This run uses the IHP SG13G2 PDK with a modified .lib file. The gates' delay, capacitance and power values were changed, so the results differ from those of the original IHP SG13G2. The other PDK files (.lef, .gds, wire RC) are unchanged.

[config.mk]
export PLATFORM = ihp-sg13g2
export DESIGN_NAME = bit4_adder
export DESIGN_NICKNAME = d
export VERILOG_FILES = /design/src/rtl/bit4_adder.sv
export SDC_FILE = /design/constraint.sdc
export NUM_CORES = 1
export LEC_CHECK = 0
export BUFFER_PORTS_ARGS = -buffer_cell sg13g2_buf_4
export CAP_MARGIN = 10
export CELL_PAD_IN_SITES_DETAIL_PLACEMENT = 2
export CELL_PAD_IN_SITES_GLOBAL_PLACEMENT = 2
export CORE_AREA = 20 20 83 86
export CTS_CLUSTER_DIAMETER = 100
export CTS_CLUSTER_SIZE = 8
export DETAILED_ROUTE_END_ITERATION = 10
export DIE_AREA = 0 0 103 106
export LIB_FILES = /design/modified/sg13g2_stdcell_typ_1p20V_25C.lib
export PLACE_DENSITY = 0.44
export SLEW_MARGIN = 20
export SYNTH_ARGS = -nofsm -noshare
export SYNTH_HDL_FRONTEND = slang
export SYNTH_SLANG_ARGS = --single-unit
[constraint.sdc]
create_clock -name clk -period 1.45 [get_ports clk]
set_input_delay 0 -clock clk [delete_from_list [all_inputs] [get_ports clk]]
set_output_delay 0 -clock clk [all_outputs]
set_load 0.01 [all_outputs]
[src/rtl/bit4_adder.sv]
// Registered 4-bit ripple-carry adder with carry-in for the calculator datapath.
// Status flags (cout, ovf, zero) are computed only when BIT4ADDER_FLAGS_EN is defined.
module bit4_adder (
    input  logic       clk,
    input  logic       rst,
    input  logic [3:0] num1,
    input  logic [3:0] num2,
    input  logic       cin,
    output logic [3:0] sum,
    output logic       cout,
    output logic       ovf,
    output logic       zero
);

    function automatic logic fa_sum(input logic a, input logic b, input logic c);
        return a ^ b ^ c;
    endfunction

    function automatic logic fa_carry(input logic a, input logic b, input logic c);
        return (a & b) | (a & c) | (b & c);
    endfunction

    logic [3:0] carry_s;
    logic [3:0] sum_d;
    logic       cout_d;
    logic       ovf_d;
    logic       zero_d;
    logic [3:0] sum_q;
    logic       cout_q;
    logic       ovf_q;
    logic       zero_q;

    // Ripple-carry chain; carry_s[i] is the carry into bit i.
    always_comb begin
        carry_s    = 4'b0000;
        carry_s[0] = cin;
        for (int i = 0; i < 3; i++) begin
            carry_s[i+1] = fa_carry(num1[i], num2[i], carry_s[i]);
        end
        for (int i = 0; i < 4; i++) begin
            sum_d[i] = fa_sum(num1[i], num2[i], carry_s[i]);
        end
`ifdef BIT4ADDER_FLAGS_EN
        cout_d = fa_carry(num1[3], num2[3], carry_s[3]);
        ovf_d  = carry_s[3] ^ cout_d;
        zero_d = (sum_d == 4'h0);
`else
        cout_d = 1'b0;
        ovf_d  = 1'b0;
        zero_d = 1'b0;
`endif
    end

    // Output registers; reset forces every flag low, including zero.
    always_ff @(posedge clk) begin
        if (rst) begin
            sum_q  <= 4'h0;
            cout_q <= 1'b0;
            ovf_q  <= 1'b0;
            zero_q <= 1'b0;
        end else begin
            sum_q  <= sum_d;
            cout_q <= cout_d;
            ovf_q  <= ovf_d;
            zero_q <= zero_d;
        end
    end

    assign sum  = sum_q;
    assign cout = cout_q;
    assign ovf  = ovf_q;
    assign zero = zero_q;

endmodule

[ihp-sg13g2_excerpts/config.mk]
# Excerpt of ihp-sg13g2/config.mk
# The design's config.mk overrides what is set with ?=.
export DONT_USE_CELLS += \
sg13g2_lgcp_1 \
sg13g2_sighold \
sg13g2_slgcp_1 \
sg13g2_dfrbp_2
export MIN_ROUTING_LAYER    ?= Metal2
export MAX_ROUTING_LAYER    ?= Metal5
[ihp-sg13g2_excerpts/tech.lef]
# Excerpt of ihp-sg13g2/lef/sg13g2_tech.lef
LAYER Metal1
  TYPE ROUTING ;
  DIRECTION HORIZONTAL ;
  PITCH 0.42 ;
  WIDTH 0.16 ;
END Metal1
LAYER Metal2
  TYPE ROUTING ;
  DIRECTION VERTICAL ;
  PITCH 0.48 ;
  WIDTH 0.20 ;
END Metal2
LAYER Metal3
  TYPE ROUTING ;
  DIRECTION HORIZONTAL ;
  PITCH 0.42 ;
  WIDTH 0.20 ;
END Metal3
LAYER Metal4
  TYPE ROUTING ;
  DIRECTION VERTICAL ;
  PITCH 0.48 ;
  WIDTH 0.20 ;
END Metal4
LAYER Metal5
  TYPE ROUTING ;
  DIRECTION HORIZONTAL ;
  PITCH 0.42 ;
  WIDTH 0.20 ;
END Metal5
# Excerpt of ihp-sg13g2/lef/sg13g2_stdcell.lef
SITE CoreSite
  CLASS CORE ;
  SIZE 0.48 BY 3.78 ;
END CoreSite
[ihp-sg13g2_excerpts/setRC.tcl]
# Excerpt of ihp-sg13g2/setRC.tcl
# Resistance in kohm and capacitance in pF, per um of wire. Final timing uses extracted values instead.
set_layer_rc -layer Metal2 -resistance 2.53519E-03 -capacitance 1.69121E-04
set_layer_rc -layer Metal3 -resistance 1.54329E-03 -capacitance 1.82832E-04
set_layer_rc -layer Metal4 -resistance 6.31424E-04 -capacitance 1.66454E-04
set_layer_rc -layer Metal5 -resistance 6.84051E-04 -capacitance 8.57431E-05
set_wire_rc -signal -resistance 2.07259E-03 -capacitance 1.73072E-04
set_wire_rc -clock -resistance 2.48603E-03 -capacitance 1.44812E-04
[ihp-sg13g2_excerpts/modified/cells.lib]
/* modified .lib: these are not the original PDK's values */
/* An excerpt, not the whole library; the values are the modified ones that the flow read. It holds,
   for a selection of cell families, the type with the most total area after synthesis (run 1). Some
   cells of the worst setup path after synthesis (run 1) are included. Delay tables are given for
   some arcs of that path, cut to the rows and columns near its slews and loads. Where several
   tables fit an arc's edges, the slowest sets its delay; tables that set no delay on this path are
   left out. The other tables are samples, cut to their first index points. Other cells, attributes
   and tables are omitted. */
/* /design/modified/sg13g2_stdcell_typ_1p20V_25C.lib (modified) */
library (sg13g2_stdcell_typ_1p20V_25C) {
  delay_model : table_lookup;
  capacitive_load_unit (1,pf);
  leakage_power_unit : "1pW";
  time_unit : "1ns";
  voltage_unit : "1V";
  nom_voltage : 1.2;
  power_lut_template (POWER_7x7ds1) {
    variable_1 : input_transition_time;
    variable_2 : total_output_net_capacitance;
  }
  lu_table_template (TIMING_DELAY_7x7ds1) {
    variable_1 : input_net_transition;
    variable_2 : total_output_net_capacitance;
  }
  power_lut_template (passive_POWER_7x1ds1) {
    variable_1 : input_transition_time;
  }
  cell (sg13g2_a21o_2) {
    area : 14.5152;
    pin (X) {
      direction : "output";
      function : "((A1*A2)+B1)";
      max_capacitance : 0.6;
      timing () {
        related_pin : "A1";
        timing_sense : positive_unate;
        timing_type : combinational;
        when : "!B1";
        cell_fall (TIMING_DELAY_7x7ds1) {
          index_1 ("0.0186, 0.0966");
          index_2 ("0.001, 0.0468");
          values ( \
            "0.188192, 0.311699", \
            "0.237939, 0.362102" \
          );
        }
      }
    }
    pin (A1) {
      direction : "input";
      capacitance : 0.00284076;
    }
    pin (A2) {
      direction : "input";
      capacitance : 0.00283453;
    }
    pin (B1) {
      direction : "input";
      capacitance : 0.00269356;
    }
  }
  cell (sg13g2_a21oi_1) {
    area : 9.072;
    cell_leakage_power : 40.0669;
    pin (Y) {
      direction : "output";
      function : "!((A1*A2)+B1)";
      max_capacitance : 0.3;
    }
    pin (A1) {
      direction : "input";
      capacitance : 0.00295364;
    }
    pin (A2) {
      direction : "input";
      capacitance : 0.0029885;
    }
    pin (B1) {
      direction : "input";
      capacitance : 0.00282072;
    }
  }
  cell (sg13g2_and3_1) {
    area : 12.7008;
    cell_leakage_power : 108.53;
    pin (X) {
      direction : "output";
      function : "(A*B*C)";
      max_capacitance : 0.3;
      timing () {
        related_pin : "A";
        timing_sense : positive_unate;
        timing_type : combinational;
        cell_fall (TIMING_DELAY_7x7ds1) {
          index_1 ("0.0186, 0.0966, 0.174");
          index_2 ("0.001, 0.0234, 0.039");
          values ( \
            "0.112216, 0.21829, 0.283388", \
            "0.176786, 0.285597, 0.350889", \
            "0.218182, 0.330089, 0.39562" \
          );
        }
      }
    }
    pin (A) {
      direction : "input";
      capacitance : 0.00324572;
    }
    pin (B) {
      direction : "input";
      capacitance : 0.00321844;
    }
    pin (C) {
      direction : "input";
      capacitance : 0.00322877;
    }
  }
  cell (sg13g2_buf_1) {
    area : 7.2576;
    cell_leakage_power : 60.6744;
    pin (X) {
      direction : "output";
      function : "A";
      max_capacitance : 0.3;
      timing () {
        related_pin : "A";
        timing_sense : positive_unate;
        timing_type : combinational;
        cell_rise (TIMING_DELAY_7x7ds1) {
          index_1 ("0.0186, 0.0966, 0.174");
          index_2 ("0.001, 0.0234, 0.039");
          values ( \
            "0.0730603, 0.169513, 0.23357", \
            "0.121972, 0.219365, 0.283526", \
            "0.152568, 0.251045, 0.315084" \
          );
        }
      }
    }
    pin (A) {
      direction : "input";
      capacitance : 0.00276134;
    }
  }
  cell (sg13g2_dfrbpq_1) {
    area : 48.9888;
    cell_leakage_power : 342.046;
    pin (Q) {
      direction : "output";
      function : "IQ";
      max_capacitance : 0.3;
      timing () {
        related_pin : "CLK";
        timing_sense : non_unate;
        timing_type : rising_edge;
        cell_rise (TIMING_DELAY_7x7ds1) {
          index_1 ("0.0186, 0.0966, 0.174");
          index_2 ("0.001, 0.0234, 0.039");
          values ( \
            "0.201642, 0.285807, 0.341685", \
            "0.250109, 0.335016, 0.391043", \
            "0.283222, 0.367973, 0.423986" \
          );
        }
      }
    }
    pin (CLK) {
      direction : "input";
      capacitance : 0.00249271;
      internal_power () {
        rise_power (passive_POWER_7x1ds1) {
          index_1 ("0.0186, 0.0966, 0.174");
          values ( \
            "0.0111573, 0.0107671, 0.0107938" \
          );
        }
      }
    }
    pin (D) {
      direction : "input";
      capacitance : 0.00127766;
    }
    pin (RESET_B) {
      direction : "input";
      capacitance : 0.00457799;
    }
    ff (IQ,IQN) {
      clear : "RESET_B'";
      clocked_on : "CLK";
      next_state : "D";
    }
  }
  cell (sg13g2_inv_1) {
    area : 5.4432;
    cell_leakage_power : 31.5016;
    pin (Y) {
      direction : "output";
      function : "!(A)";
      max_capacitance : 0.3;
      timing () {
        related_pin : "A";
        timing_sense : negative_unate;
        timing_type : combinational;
        cell_rise (TIMING_DELAY_7x7ds1) {
          index_1 ("0.0186, 0.0966, 0.174");
          index_2 ("0.001, 0.0234, 0.039");
          values ( \
            "0.0351656, 0.145174, 0.219114", \
            "0.0681151, 0.217818, 0.294705", \
            "0.0845754, 0.275361, 0.361215" \
          );
        }
      }
    }
    pin (A) {
      direction : "input";
      capacitance : 0.00278143;
    }
  }
  cell (sg13g2_nand3b_1) {
    area : 12.7008;
    cell_leakage_power : 64.5715;
    pin (Y) {
      direction : "output";
      function : "!(!A_N*B*C)";
      max_capacitance : 0.3;
      timing () {
        related_pin : "A_N";
        timing_sense : positive_unate;
        timing_type : combinational;
        cell_rise (TIMING_DELAY_7x7ds1) {
          index_1 ("0.0186, 0.0966, 0.174");
          index_2 ("0.001, 0.0234, 0.039");
          values ( \
            "0.0752238, 0.163715, 0.22308", \
            "0.121035, 0.210394, 0.269959", \
            "0.150129, 0.240093, 0.299737" \
          );
        }
      }
    }
    pin (A_N) {
      direction : "input";
      capacitance : 0.00208921;
    }
    pin (B) {
      direction : "input";
      capacitance : 0.0027947;
    }
    pin (C) {
      direction : "input";
      capacitance : 0.00281045;
    }
  }
  cell (sg13g2_nor2_1) {
    area : 7.2576;
    cell_leakage_power : 53.9003;
    pin (Y) {
      direction : "output";
      function : "!(A+B)";
      max_capacitance : 0.3;
      timing () {
        related_pin : "A";
        timing_sense : negative_unate;
        timing_type : combinational;
        cell_rise (TIMING_DELAY_7x7ds1) {
          index_1 ("0.0186, 0.0966");
          index_2 ("0.001, 0.0234");
          values ( \
            "0.0713114, 0.293959", \
            "0.111538, 0.346868" \
          );
        }
      }
      internal_power () {
        related_pin : "B";
        rise_power (POWER_7x7ds1) {
          index_1 ("0.0186, 0.0966, 0.174");
          index_2 ("0.001, 0.0234");
          values ( \
            "0.00234026, 0.00277798", \
            "0.00225287, 0.00251261", \
            "0.00241431, 0.00248944" \
          );
        }
      }
    }
    pin (A) {
      direction : "input";
      capacitance : 0.00328393;
    }
    pin (B) {
      direction : "input";
      capacitance : 0.00315258;
    }
  }
  cell (sg13g2_o21ai_1) {
    area : 9.072;
    cell_leakage_power : 79.7832;
    pin (Y) {
      direction : "output";
      function : "!((A1+A2)*B1)";
      max_capacitance : 0.3;
      timing () {
        related_pin : "A1";
        timing_sense : negative_unate;
        timing_type : combinational;
        cell_rise (TIMING_DELAY_7x7ds1) {
          index_1 ("0.0186, 0.0966, 0.174");
          index_2 ("0.001, 0.0234, 0.039");
          values ( \
            "0.0862255, 0.288479, 0.426969", \
            "0.122999, 0.330281, 0.469137", \
            "0.14691, 0.366057, 0.505421" \
          );
        }
      }
    }
    pin (A1) {
      direction : "input";
      capacitance : 0.0034727;
    }
    pin (A2) {
      direction : "input";
      capacitance : 0.00344082;
    }
    pin (B1) {
      direction : "input";
      capacitance : 0.00330592;
    }
  }
  cell (sg13g2_or2_1) {
    area : 9.072;
    pin (X) {
      direction : "output";
      function : "(A+B)";
      max_capacitance : 0.3;
      timing () {
        related_pin : "A";
        timing_sense : positive_unate;
        timing_type : combinational;
        cell_fall (TIMING_DELAY_7x7ds1) {
          index_1 ("0.0186, 0.0966");
          index_2 ("0.001, 0.0234");
          values ( \
            "0.178966, 0.303736", \
            "0.23563, 0.361987" \
          );
        }
      }
    }
    pin (A) {
      direction : "input";
      capacitance : 0.0025675;
    }
    pin (B) {
      direction : "input";
      capacitance : 0.002389;
    }
  }
  cell (sg13g2_or4_1) {
    area : 14.5152;
    cell_leakage_power : 83.153;
    pin (X) {
      direction : "output";
      function : "(A+B+C+D)";
      max_capacitance : 0.3;
      timing () {
        related_pin : "B";
        timing_sense : positive_unate;
        timing_type : combinational;
        cell_fall (TIMING_DELAY_7x7ds1) {
          index_1 ("0.0186, 0.0966");
          index_2 ("0.001, 0.0234");
          values ( \
            "0.349957, 0.517738", \
            "0.401152, 0.569236" \
          );
        }
      }
    }
    pin (A) {
      direction : "input";
      capacitance : 0.00269136;
    }
    pin (B) {
      direction : "input";
      capacitance : 0.00259704;
    }
    pin (C) {
      direction : "input";
      capacitance : 0.00256297;
    }
    pin (D) {
      direction : "input";
      capacitance : 0.00247758;
    }
  }
  cell (sg13g2_tiehi) {
    area : 7.2576;
    cell_leakage_power : 23.8071;
    pin (L_HI) {
      direction : "output";
      function : "1";
    }
  }
  cell (sg13g2_xor2_1) {
    area : 14.5152;
    cell_leakage_power : 110.89;
    pin (X) {
      direction : "output";
      function : "(A^B)";
      max_capacitance : 0.3;
      timing () {
        related_pin : "A";
        timing_sense : non_unate;
        timing_type : combinational;
        cell_rise (TIMING_DELAY_7x7ds1) {
          index_1 ("0.0186, 0.0966");
          index_2 ("0.001, 0.0234");
          values ( \
            "0.087502, 0.284094", \
            "0.130136, 0.333413" \
          );
        }
      }
      internal_power () {
        related_pin : "B";
        rise_power (POWER_7x7ds1) {
          index_1 ("0.0186, 0.0966");
          index_2 ("0.001, 0.0234");
          values ( \
            "0.0066794, 0.00628583", \
            "0.00602436, 0.00597218" \
          );
        }
      }
    }
    pin (A) {
      direction : "input";
      capacitance : 0.00620489;
    }
    pin (B) {
      direction : "input";
      capacitance : 0.00554646;
    }
  }
}
Results with the modified .lib:
Yosys cells after proc, flatten, opt, wreduce, memory -nomap -nowiden
Cells that the tools add are included.
{ "totals": {"register_bits": 4, "input_bits": 11, "out_inout_bits": 7} }
{ "op_classes": {"n_bitwise": 23} }
{ "ops": {"columns": ["op", "count"], "rows": [
  ["1-bit bitwise AND", 9],
  ["1-bit bitwise XOR", 8],
  ["1-bit OR", 6]
]} }

Depth between registers and ports, before layout
Gate-level depths: netlist (run 1).
{ "logic_depth": {"ltp_word": 10, "mapped_depth": 4} }

Worst setup path after synthesis (run 1)
No wires, ideal clock.
{ "synth_timing": {"kind": "input-to-reg", "startpoint": "in cin", "endpoint": "reg sum_q[3], in the netlist sum[3]", "setup_ns": 0.175, "arrival_time_ns": 0.981, "path_slack_ns": 0.293, "stages": 4, "path_buffers": 0, "path_cell_list": "or2_1 > a21o_2 > and3_1 > or4_1"} }
{ "synth_between": {"elab_chain_len": 10, "word_cells_on_any_way": 13, "classes_between": "bitwise: 13"} }
{ "synth_rtl": {"columns": ["item", "line", "source"], "rows": [
  ["start: declaration", "8", "input logic cin,"],
  ["1-bit bitwise AND", "20", "return (a & b) | (a & c) | (b & c);"],
  ["1-bit OR", "20", null],
  ["1-bit OR (*)", "20", null],
  ["1-bit bitwise AND", "20", null],
  ["1-bit OR", "20", null],
  ["1-bit OR (*)", "20", null],
  ["1-bit bitwise AND", "20", null],
  ["1-bit OR", "20", null],
  ["1-bit OR (*)", "20", null],
  ["1-bit bitwise XOR (*)", "16", "return a ^ b ^ c;"],
  ["end signal: assignment", "62", "sum_q <= sum_d;"],
  ["end: declaration", "28", "logic [3:0] sum_q;"]
]} }
Mark *: on every way between the ends. The rest lies on a longest branch, timed or not.
A chain may end at the register's enable or synchronous reset.

Worst setup path in the final report (run 1)
Ends and elaborated chain as after synthesis.

Cells and area after synthesis (run 1), for the excerpt's cell types
{ "synth_cell_usage": {"columns": ["lib_cell", "count", "total_area_um2"], "rows": [
  ["dfrbpq_1", 4, 196.0],
  ["xor2_1", 4, 58.1],
  ["nor2_1", 4, 29.0],
  ["o21ai_1", 3, 27.2],
  ["and3_1", 2, 25.4],
  ["buf_1", 3, 21.8],
  ["a21oi_1", 2, 18.1],
  ["a21o_2", 1, 14.5],
  ["or4_1", 1, 14.5],
  ["nand3b_1", 1, 12.7],
  ["or2_1", 1, 9.1],
  ["tiehi", 1, 7.3],
  ["inv_1", 1, 5.4],
  ["types not in the excerpt (7)", 11, 114.3],
  ["total", 39, 553.4]
]} }

Worst setup path after synthesis (run 1), arc by arc
No wires, ideal clock.
{ "synth_launch": {"kind": "input-to-reg", "input_arrival_ns": 0.0000} }
{ "synth_path_arcs": {"columns": ["lib_cell", "pins", "edge_in_out", "input_slew_ns", "output_load_pF", "arc_delay_ns"], "rows": [
  ["or2_1", "A -> X", "fall -> fall", 0.0000, 0.0061, 0.1939],
  ["a21o_2", "A1 -> X", "fall -> fall", 0.0708, 0.0129, 0.2536],
  ["and3_1", "A -> X", "fall -> fall", 0.0736, 0.0026, 0.1653],
  ["or4_1", "B -> X", "fall -> fall", 0.0437, 0.0013, 0.3686]
]} }
{ "synth_path_end": {"arrival_time_ns": 0.9814, "t_required_ns": 1.2745, "path_slack_ns": 0.2932} }

Results with the modified .lib:
==> results_dict.tcl, run 1 <==
set metrics [dict create \
    placementRows 16 \
    hold_class "in2reg" \
    fp.dieW_um 103 \
    leakagePower_nw 78.83 \
    io_buffers 14 \
    cts.sinks 4 \
    grt_pass1_wl_um 1965 \
    post-route-period-util 0.7831 \
    cts_tree "done" \
    powerDensity_mw_per_mm2 358.9 \
    ios 18 \
    tap-cell-count 0 \
    dp_slack_ns 0.09696 \
    globalplace.congestion 0.4990 \
    finalWorstSetupSlack_ns 0.3145 \
    ir_drop_mv 0.4179 \
    path_clk_slew_ns 0.04 \
    slew_headroom 0.8906 \
    yosysSeqAreaShare 0.3541 \
    slew_violations 0 \
    setup_viol 0 \
    cp_max_fo 5 \
    finish.utilization 0.2115 \
    largest_reg_flops 4 \
    endpoint_kind "register" \
    antenna_left 0 \
    cts_resized 0 \
    overflow 0 \
    finalSetupTns_ns 0 \
    drive_gt1_frac 0.3103 \
    layout_commonest_cell "buf_4" \
    arrival_ns 1.18 \
    core-area_mm2 0.003774 \
    synth.avg_cell_area_um2 14.19 \
    rsz0062_at_grt "false" \
    cp-start-kind "input port" \
    start_util 0.1466 \
    antennaDiodeCount 0 \
    synthCells 39 \
    synthDistinctLibCells 20 \
    mostFrequentLayoutCells "14 x buf_4, 4 x xor2_1, 4 x nor2_1, 4 x dfrbpq_1, 4 x tiehi" \
    ys_seq_elements 4 \
    htreeDepth 1 \
    placed_cells 55 \
    final_cells 58 \
    clock.fmax_ghz 0.8807 \
    cts_root_buf "buf_2" \
    cts_buffer_depth 2 \
    path_class "in2reg" \
    outcome "finished, final reports clean" \
    grt_pass1_vias 317 \
    wirelength_um 1235 \
    holdCritStartpoint "rst" \
    grt_max_degree 8 \
    final_hold_viol_count 0 \
    firstDrtPassIters 3 \
    dieArea_mm2 0.01092 \
    via_per_inst 4.690 \
    fin_nets 71 \
    post-route-min-period_ns 1.136 \
    worstMarginPinSlew_ns 0.2744 \
    track_usage 0.01763 \
    drv_cap 0 \
    drv_fanout 0 \
    die_height_um 106 \
    numCtsBuffers 3 \
    hold_buffers 0 \
    startpoint "cin" \
    required_ns 1.50 \
    drc 0 \
    antenna_found_initial 0 \
    avgRoutedWirePerCell_um 21.29 \
    vias 272 \
    netlist_area_um2 553.4 \
    p_total_w 0.0002865 \
    postCtsSetupRepairBufs 0 \
    area_growth_pct 44.26 \
    drt_iter0_drc 8 \
    yosys_warnings 1 \
]
==> power breakdown <==
| group | switching, W | total, W | internal (W) |
|---|---|---|---|
| logic | 0.0000313 | 0.0000639 | 0.0000326 |
| clock network | 0.0000256 | 0.0000546 | 0.0000289 |
| registers | 0.00000236 | 0.000168 | 0.000166 |
==> synth_stat cells <==
library cell,count,area share
a21o_2,1,0.026
nor3_1,3,0.049
tiehi,1,0.013
inv_1,1,0.0098
nor2_1,4,0.052
and2_1,2,0.033
or4_1,1,0.026
o21ai_1,3,0.049
or2_1,1,0.016
or3_1,1,0.023
buf_1,3,0.039
dfrbpq_1,4,0.35
xor2_1,4,0.10
tielo,1,0.013
nand3b_1,1,0.023
a21oi_1,2,0.033
and3_1,2,0.046
a21o_1,1,0.023
xnor2_1,2,0.052
nand2_1,1,0.013
==> metrics by stage <==
stage	hold slack (ns)	instance area [µm²]
2_1_floorplan	0.08283	589.7
3_3_place_gp	0.2734	771.1
3_5_place_dp	0.2722	771.1
4_1_cts	0.04366	798.3
5_1_grt	0.05678	798.3
6_report	0.03692	798.3
==> worst max-delay path, cell delays in order <==
cell and delay [ns]:
buf_4 0.10, or2_1 0.24, a21o_2 0.27, and3_1 0.19
or4_1 0.38
==> cells by family after synthesis <==
group,Yosys count,synth area share
DFF,4,0.3541
AOI/OAI and AO/OA,7,0.1311
buffers and inverters,4,0.04918
xor gates and xnor gates,6,0.1574
and+or+nand+nor,16,0.2820
other,2,0.02623
==> worst paths after layout <==
check,depth (start not counted),slack [ns],to
hold / removal,2,0.04,sum[0]
setup / recovery,5,0.31,sum[3]
==> layer usage <==
metal | vias up | routed length (µm) | track usage
Metal1 | 163 | - | -
Metal2 | 109 | 647 | 0.04506
Metal3 | 0 | 587 | 0.02798
Metal4 | 0 | 0 | 0
Metal5 | - | 0 | 0
==> cell type report <==
cell class                      instances  area [µm²]
Tie cell                                7       50.80
Sequential cell                         4       196.0
Inverter                                1       5.443
Multi-Input combinational cell         29       315.7
Timing Repair Buffer                   14       203.2
Fill cell                             284        2976
Clock buffer                            3       27.22
Note: power is estimated with default switching activity, not from simulation.
==> run 2: changes to the inputs <==
==> constraint.sdc (replaced) <==
create_clock -name clk -period 1.1 [get_ports clk]
set_input_delay 0 -clock clk [delete_from_list [all_inputs] [get_ports clk]]
set_output_delay 0 -clock clk [all_outputs]
set_load 0.01 [all_outputs]
Results with the modified .lib:
==> run 2 against run 1 <==
Largest power group unchanged. Via count rose by 17%. Critical path type unchanged. Design area up 23%. Final cell count increased by 22%. Utilization rose by 4.8 points. First-iteration DRC count rose by 13%. Count of clock-buffer cells in the layout unchanged. Non-clock buffer count grew 13. Worst hold slack got worse by 0.0026 ns. Highest routed layer unchanged. Largest cell class is now buffers. Wire length rose by 18%.
==> results_dict.tcl, run 2 (synthesized netlist as in run 1, its figures left out) <==
set metrics [dict create \
    outcome "finished, final reports clean" \
    final_hold_viol_count 0 \
    overflow 0 \
    hold_class "in2reg" \
    finalWorstSetupSlack_ns 0.06194 \
    firstDrtPassIters 3 \
    track_usage 0.01975 \
    powerDensity_mw_per_mm2 411.2 \
    fin_nets 84 \
    cts.sinks 4 \
    slew_headroom 0.8904 \
    arrival_ns 1.09 \
    die_height_um 106 \
    endpoint_kind "register" \
    dp_slack_ns -0.2009 \
    cp_max_fo 5 \
    drv_cap 0 \
    drive_gt1_frac 0.2676 \
    drv_fanout 0 \
    via_per_inst 4.493 \
    antenna_left 0 \
    vias 319 \
    cts_buffer_depth 2 \
    largest_reg_flops 4 \
    hold_buffers 0 \
    mostFrequentLayoutCells "13 x buf_1, 10 x buf_4" \
    grt_max_degree 8 \
    htreeDepth 1 \
    cp-start-kind "input port" \
    ios 18 \
    io_buffers 14 \
    path_class "in2reg" \
    drc 0 \
    path_cells "buf_16 -> or2_1 -> a21o_2 -> and3_1 -> or4_1" \
    grt_pass1_wl_um 2260 \
    leakagePower_nw 74.74 \
    avgRoutedWirePerCell_um 20.61 \
    cpMaxStageDelayCell "or4_1" \
    drt_iter0_drc 9 \
    numCtsBuffers 3 \
    slew_violations 0 \
    path_delay_family "simple AND/OR/NAND/NOR gates" \
    fillCellCount 293 \
    path_clk_slew_ns 0.04 \
    worstMarginPinSlew_ns 0.2748 \
    rsz0062_at_grt "true" \
    post-route-min-period_ns 1.038 \
    dieArea_mm2 0.01092 \
    clock.fmax_ghz 0.9633 \
    globalplace.congestion 0.4908 \
    finish.utilization 0.2596 \
    layout_commonest_cell "buf_1" \
    ir_drop_mv 0.5473 \
    holdWs_ns 0.03432 \
    start_util 0.1466 \
    core-area_mm2 0.003774 \
    fp.dieW_um 103 \
    placementRows 16 \
    antenna_found_initial 0 \
    setup_viol 0 \
    grt_pass1_vias 374 \
    tap-cell-count 0 \
    placement.cell_area_um2 843.7 \
    path_buf_inv 1 \
    startpoint "num2[0]" \
    design_area_um2 979.8 \
    wirelength_um 1463 \
    cts_root_buf "buf_2" \
    holdCritStartpoint "rst" \
    area_growth_pct 77.05 \
    cts_tree "done" \
    required_ns 1.15 \
    antennaDiodeCount 0 \
    cpPeakStageDelay_ns 0.35 \
    post-route-period-util 0.9437 \
]
## run 2: final timing paths
check | depth (start not counted) | slack (ns) | to
worst min-delay path | 2 | 0.03 | sum[1]
worst max-delay path | 5 | 0.06 | sum[3]
## run 2: stage by stage
stage	power (W)	setup TNS, ns	std cells
after floorplan	0.0002658	-0.04348	44
after global placement	0.0003172	-0.3235	65
after detailed placement	0.0003175	-0.3489	65
after CTS	0.0003938	0	68
after global routing	0.0004282	-0.01906	71
final	0.0004029	0	71
## run 2: what timing repair did
action                     in CTS  in global routing
hold endpoints to repair        0                  0
setup endpoints to repair       0                  2
resized for setup               0                  7
setup buffers                   0                  3
## run 2: routing by layer
metal | vias up | part of all wire | wire, µm | track usage
Metal1 | 188 | - | - | -
Metal2 | 131 | 0.57 | 837 | 0.05241
Metal3 | 0 | 0.43 | 626 | 0.02995
Metal4 | 0 | 0 | 0 | 0
Metal5 | - | 0 | 0 | 0
## run 2: report_power, final
group	switching (W)	internal, W
Clock	0.0000378	0.0000381
Combinational	0.0000468	0.0000586
Sequential	0.00000323	0.000218
## run 2: layout make-up
cell class	instances	area (µm²)	share of cell area
repair buffers	27	377.4	0.3852
multi-input cells	29	323.0	0.3296
flip-flops and latches	4	196.0	0.2000
tie cells	7	50.80	0.05185
clock buffers	3	27.22	0.02778
inverters	1	5.443	0.005556
